**config.mk**
```make
export PLATFORM = ihp-sg13g2
export DESIGN_NAME = matvec_engine
export DESIGN_NICKNAME = d
export VERILOG_FILES = /design/src/rtl/matvec_engine.sv
export SDC_FILE = /design/constraint.sdc
export NUM_CORES = 2
export LEC_CHECK = 0
export ABC_AREA = 1
export BUFFER_PORTS_ARGS = -buffer_cell sg13g2_buf_2
export CAP_MARGIN = 20
export CORE_ASPECT_RATIO = 1.2
export CORE_MARGIN = 20
export CORE_UTILIZATION = 55
export CTS_BUF_LIST = sg13g2_buf_2
export DETAILED_ROUTE_END_ITERATION = 12
export PLACE_DENSITY = 0.8
export RECOVER_POWER = 100
export SYNTH_ARGS = -nofsm -noshare
export SYNTH_HDL_FRONTEND = slang
export SYNTH_SLANG_ARGS = --single-unit
```
**constraint.sdc**
```tcl
create_clock -name i_clk -period 3.5 [get_ports i_clk]
set_input_delay 0.175 -clock i_clk [delete_from_list [all_inputs] [get_ports i_clk]]
set_output_delay 0.175 -clock i_clk [all_outputs]
set_load 0.005 [all_outputs]
```
**src/rtl/matvec_engine.sv**
```systemverilog
// matvec_engine: streams a vector B and COLS column beats of A through ROWS saturating MAC lanes.
module matvec_engine #(
    parameter int ROWS   = 8,
    parameter int COLS   = 8,
    parameter int DATA_W = 8,
    parameter int ACC_W  = 24,
    parameter int SIGNED = 0
) (
    input  logic                     i_clk,
    input  logic                     i_rst_n,
    input  logic                     i_start,
    input  logic                     i_clr,
    input  logic                     i_b_valid,
    input  logic [DATA_W-1:0]        i_b_data,
    output logic                     o_b_ready,
    input  logic                     i_a_valid,
    input  logic [ROWS*DATA_W-1:0]   i_a_data,
    output logic                     o_a_ready,
    output logic                     o_busy,
    output logic                     o_done,
    output logic [ROWS*ACC_W-1:0]    o_acc_out,
    output logic [ROWS-1:0]          o_sat
);
    localparam int CW = $clog2(COLS + 1);
    localparam int PW = 2 * DATA_W;
    localparam logic [CW-1:0] LAST = CW'(COLS - 1);
    localparam logic [CW-1:0] FULL = CW'(COLS);
    localparam logic IS_S = SIGNED != 0;
    typedef enum logic [2:0] {IDLE, LOAD_B, COMPUTE, DRAIN, DONE} state_t;
    state_t r_state, w_next;
    logic [CW-1:0] r_bidx, r_aidx;
    logic [DATA_W-1:0] r_b [2**CW];
    logic [PW-1:0] r_p [ROWS];
    logic r_pv;
    logic [ACC_W-1:0] r_acc [ROWS];
    logic [ROWS-1:0] r_sat;
    logic w_b_acc, w_a_acc;
    logic [DATA_W-1:0] w_bj;
    logic [PW-1:0] w_prod [ROWS];
    logic [ACC_W:0] w_sum [ROWS];
    logic [ACC_W-1:0] w_acc_nxt [ROWS];
    logic [ROWS-1:0] w_ovf;

    function automatic logic [PW-1:0] ext_op(input logic [DATA_W-1:0] v);
        return {{DATA_W{IS_S && v[DATA_W-1]}}, v};
    endfunction

    assign o_b_ready = r_state == LOAD_B;
    assign o_a_ready = r_state == COMPUTE && r_aidx != FULL;
    assign o_busy    = r_state != IDLE;
    assign o_done    = r_state == DONE && !i_clr;
    assign o_sat     = r_sat;
    assign w_b_acc   = i_b_valid && o_b_ready;
    assign w_a_acc   = i_a_valid && o_a_ready;
    assign w_bj      = r_b[r_aidx];

    for (genvar g = 0; g < ROWS; g++) begin : g_out
        assign o_acc_out[g*ACC_W +: ACC_W] = r_acc[g];
    end

    always_comb begin
        w_next = r_state;
        case (r_state)
            IDLE:    w_next = i_start ? LOAD_B : IDLE;
            LOAD_B:  w_next = (w_b_acc && r_bidx == LAST) ? COMPUTE : LOAD_B;
            COMPUTE: w_next = (r_aidx == FULL) ? DRAIN : COMPUTE;
            DRAIN:   w_next = DONE;
            default: w_next = IDLE;
        endcase
        if (i_clr)
            w_next = IDLE;
    end

    // The ACC_W+1 bit sum exposes overflow: carry-out when unsigned, top-two-bit disagreement when signed.
    always_comb begin
        for (int r = 0; r < ROWS; r++) begin
            w_prod[r]    = ext_op(i_a_data[r*DATA_W +: DATA_W]) * ext_op(w_bj);
            w_sum[r]     = {IS_S && r_acc[r][ACC_W-1], r_acc[r]}
                         + {{(ACC_W+1-PW){IS_S && r_p[r][PW-1]}}, r_p[r]};
            w_ovf[r]     = IS_S ? w_sum[r][ACC_W] ^ w_sum[r][ACC_W-1] : w_sum[r][ACC_W];
            w_acc_nxt[r] = !w_ovf[r] ? w_sum[r][ACC_W-1:0]
                         : !IS_S ? {ACC_W{1'b1}}
                         : w_sum[r][ACC_W] ? {1'b1, {(ACC_W-1){1'b0}}}
                         : {1'b0, {(ACC_W-1){1'b1}}};
        end
    end

    always_ff @(posedge i_clk) begin
        if (!i_rst_n || i_clr || (r_state == IDLE && i_start)) begin
            r_bidx <= '0;
            r_aidx <= '0;
            r_pv   <= 1'b0;
            r_sat  <= '0;
            for (int r = 0; r < ROWS; r++)
                r_acc[r] <= '0;
        end else begin
            if (w_b_acc) begin
                r_b[r_bidx] <= i_b_data;
                r_bidx      <= r_bidx + 1'b1;
            end
            if (w_a_acc) begin
                r_p    <= w_prod;
                r_aidx <= r_aidx + 1'b1;
            end
            r_pv <= w_a_acc;
            if (r_pv) begin
                r_acc <= w_acc_nxt;
                r_sat <= r_sat | w_ovf;
            end
        end
        r_state <= !i_rst_n ? IDLE : w_next;
    end
endmodule

```
==> flow_metrics.env <==
export IMPL_drt_total_wl_mm=162
export IMPL_drive_gt1_share_pct=8.53
export IMPL_mappedNetlistArea_um2=76200
export IMPL_violations="fanout limit, setup timing"
export IMPL_hold_path_end="r_p[50]"
export IMPL_gp_congestion=0.479
export IMPL_final_core_util_pct=62.8
export IMPL_holdPathStages=7
export IMPL_path_common_cell="nand3_1"
export IMPL_rsz0062_at_grt="yes"
export IMPL_dieArea_um2=170000
export IMPL_yosys_area_top_type="dfrbpq_1"
export IMPL_fillers=7745
export IMPL_dr_pass1_iters=5
export IMPL_place_worst_setup_slack_ns=-0.102
export IMPL_htree_levels=4
export IMPL_cts_tree="built"
export IMPL_crit_path_end_kind="flip-flop"
export IMPL_hpwlAfterDp_mm=130
export IMPL_track_usage_pct=11.7
export IMPL_area_growth_pct=13.2
export IMPL_cts_num_sinks=472
export IMPL_core_area_um2=137000
export IMPL_routed_via_count=42100
export IMPL_worstMarginPinSlew_ns=0.651
export IMPL_hold_class="in2reg"
export IMPL_reg2reg_setup_slack_ns=-0.02
export IMPL_fp_dieH_um=448
export IMPL_seqCellArea_um2=23100
export IMPL_drv_fanout=1
export IMPL_period_share_pct=100
export IMPL_synth_area_leaders="dfrbpq_1 30%, nand2_1 12%, xnor2_1 8.0%"
export IMPL_clock_path_buffers=3
export IMPL_yosysMostFrequentCell="nand2_1"
export IMPL_synth_seq_cells=472
export IMPL_worst_ep_required_time_ns=4.07
export IMPL_drcViolationCount=0
export IMPL_ys_warn_count=1
export IMPL_synth_top_area_share_pct=30.4
export IMPL_period_minus_slack_ns=3.52
export IMPL_initialDrtViolationCount=2340
export IMPL_grt_pass1_vias=38800
export IMPL_leakage_nw=3500
export IMPL_hold_start="i_a_data[33]"
export IMPL_portBuffers=281
export IMPL_ios=282
export IMPL_num_rows=107
export IMPL_fmax_mhz=284
export IMPL_syn_inst=6224
export IMPL_clk_latency_ns=0.72
export IMPL_worst_slack_ns=-0.0159
export IMPL_power_density_nw_per_um2=166
export IMPL_ys_seq_area_share_pct=30.4
export IMPL_tap_cells=0
export IMPL_r2r_end="r_p[109]"
export IMPL_cts_root_buffer="buf_2"
export IMPL_slowest_stage="dfrbpq_2"
export IMPL_postRouteAntennaNets=0
export IMPL_synth_top_cells_by_count="1263 x nand2_1, 661 x nor2_1, 619 x inv_1"
export IMPL_setup_violations=1
export IMPL_relSlewSlack_pct=74.0
export IMPL_outcome="finished, violations left"
export IMPL_ys_types=39
export IMPL_grt_max_degree=17
export IMPL_max_cap_violations=0
export IMPL_r2r_cells=31
export IMPL_fin_skew_ns=0.0648
export IMPL_final_nets=7528
export IMPL_drv_slew=0
export IMPL_cp_arrival_ns=4.09
export IMPL_cpPeakStageDelay_ns=0.21
export IMPL_finalHoldViolations=0
export IMPL_antenna_found_initial=0
export IMPL_start_util_pct=55.5
export IMPL_path_class="reg2reg"
export IMPL_grt_pass1_wl_mm=244
export IMPL_diodes=0
export IMPL_overflow=0
export IMPL_synth_ff_type="dfrbpq_1"
export IMPL_via_per_inst=5.60
export IMPL_setup_tns_ns=-0.0159
export IMPL_multi_input_area_um2=45900
export IMPL_chipWidth_um=380
export IMPL_cts_buffers=128
export IMPL_path_max_fanout=8
export IMPL_critPathLaunchType="flip-flop"
export IMPL_syn_avg_cell_area_um2=12.2
export IMPL_path_clk_slew_ns=0.07
export IMPL_vdd_drop_max_mv=8.70
export IMPL_wl_per_cell_um=21.5
[critical path: cells and delay by family, from the launching register on]
kind	cells	cell delay [ns]
AO/OA/AOI/OAI	3	0.23
XOR/XNOR	7	1.06
buffers and inverters	8	0.68
flip-flops	1	0.21
AND/OR/NAND/NOR	13	1.22
[how the worst max path moves through the flow]
stage              start        to  slack [ns]  cells after the start
2_1_floorplan  flip-flop  r_p[110]        0.40                     32
3_3_place_gp   flip-flop   r_p[14]        0.05                     32
3_5_place_dp   flip-flop   r_p[78]       -0.10                     34
4_1_cts        flip-flop   r_p[47]       0.005                     38
5_1_grt        flip-flop   r_p[14]       -0.28                     31
6_report       flip-flop  r_p[109]       -0.02                     31
[where the power goes]
| part | total [W] | internal [W] | switching (W) |
|---|---|---|---|
| sequential | 0.00724 | 0.00723 | 0.00000602 |
| clock | 0.00222 | 0.000788 | 0.00143 |
| combinational | 0.00490 | 0.00210 | 0.00280 |
[cell usage in the layout (no fill, tap or decap), types with 78 or more instances in the layout]
master,count
nand2_1,1192
buf_1,678
inv_1,675
nor2_1,634
tiehi,472
dfrbpq_1,470
a21oi_1,463
xnor2_1,420
nand3_1,379
xor2_1,372
o21ai_1,359
buf_2,259
nand2b_1,206
nand2_2,156
nor2b_1,138
and2_1,78
[metal layers]
metal   track usage [%]  share of wire [%]  wire [um]  vias up
Metal5           0.0140              0.088        142        -
Metal4            0.391                6.2       9960       17
Metal3             17.5                 40      64500     1416
Metal2             29.9                 54      87100    18600
Metal1                -                  -          -    22000
[metrics by stage]
step	power [W]	hold WS [ns]	area (um2)	instances
2_1_floorplan	0.0110	0.266	79600	6695
3_3_place_gp	0.0116	0.276	81300	7044
5_1_grt	0.0151	0.00457	86200	7519
4_1_cts	0.0139	0.00361	83900	7304
3_5_place_dp	0.0117	0.280	81300	7044
6_report	0.0144	0.0952	86200	7519
[state kept, by name, indices dropped and copies added (netlist names), named ones only]
name	count
r_state	3
r_b	128
r_aidx	4
r_pv	1
o_sat	8
r_bidx	4
r_p	128
o_acc_out	192
[what timing repair did]
action | in CTS | in global routing
setup endpoints to repair | 18 | 141
pin swaps | 4 | 192
endpoints found under the hold margin | 147 | 25
setup buffers | 7 | 200
gates resized for setup | 5 | 215
hold buffers | 54 | 16
[final cells by class]
class	count	share of cell area (%)
Timing Repair Buffer	943	10.0
Clock inverter	70	0.471
Inverter	635	4.15
Sequential cell	472	26.8
Tie cell	472	3.97
Clock buffer	129	1.36
Multi-Input combinational cell	4798	53.2
[cell families after synthesis]
logic type,count (synthesis),synth area share (%)
DFF,472,30.4
xor gates and xnor gates,792,15.1
and+or+nand+nor,3002,31.8
AOI/OAI and AO/OA,1004,12.7
other,1,0.00953
buffers and inverters,953,10.1
(Power assumes the default switching activity.)
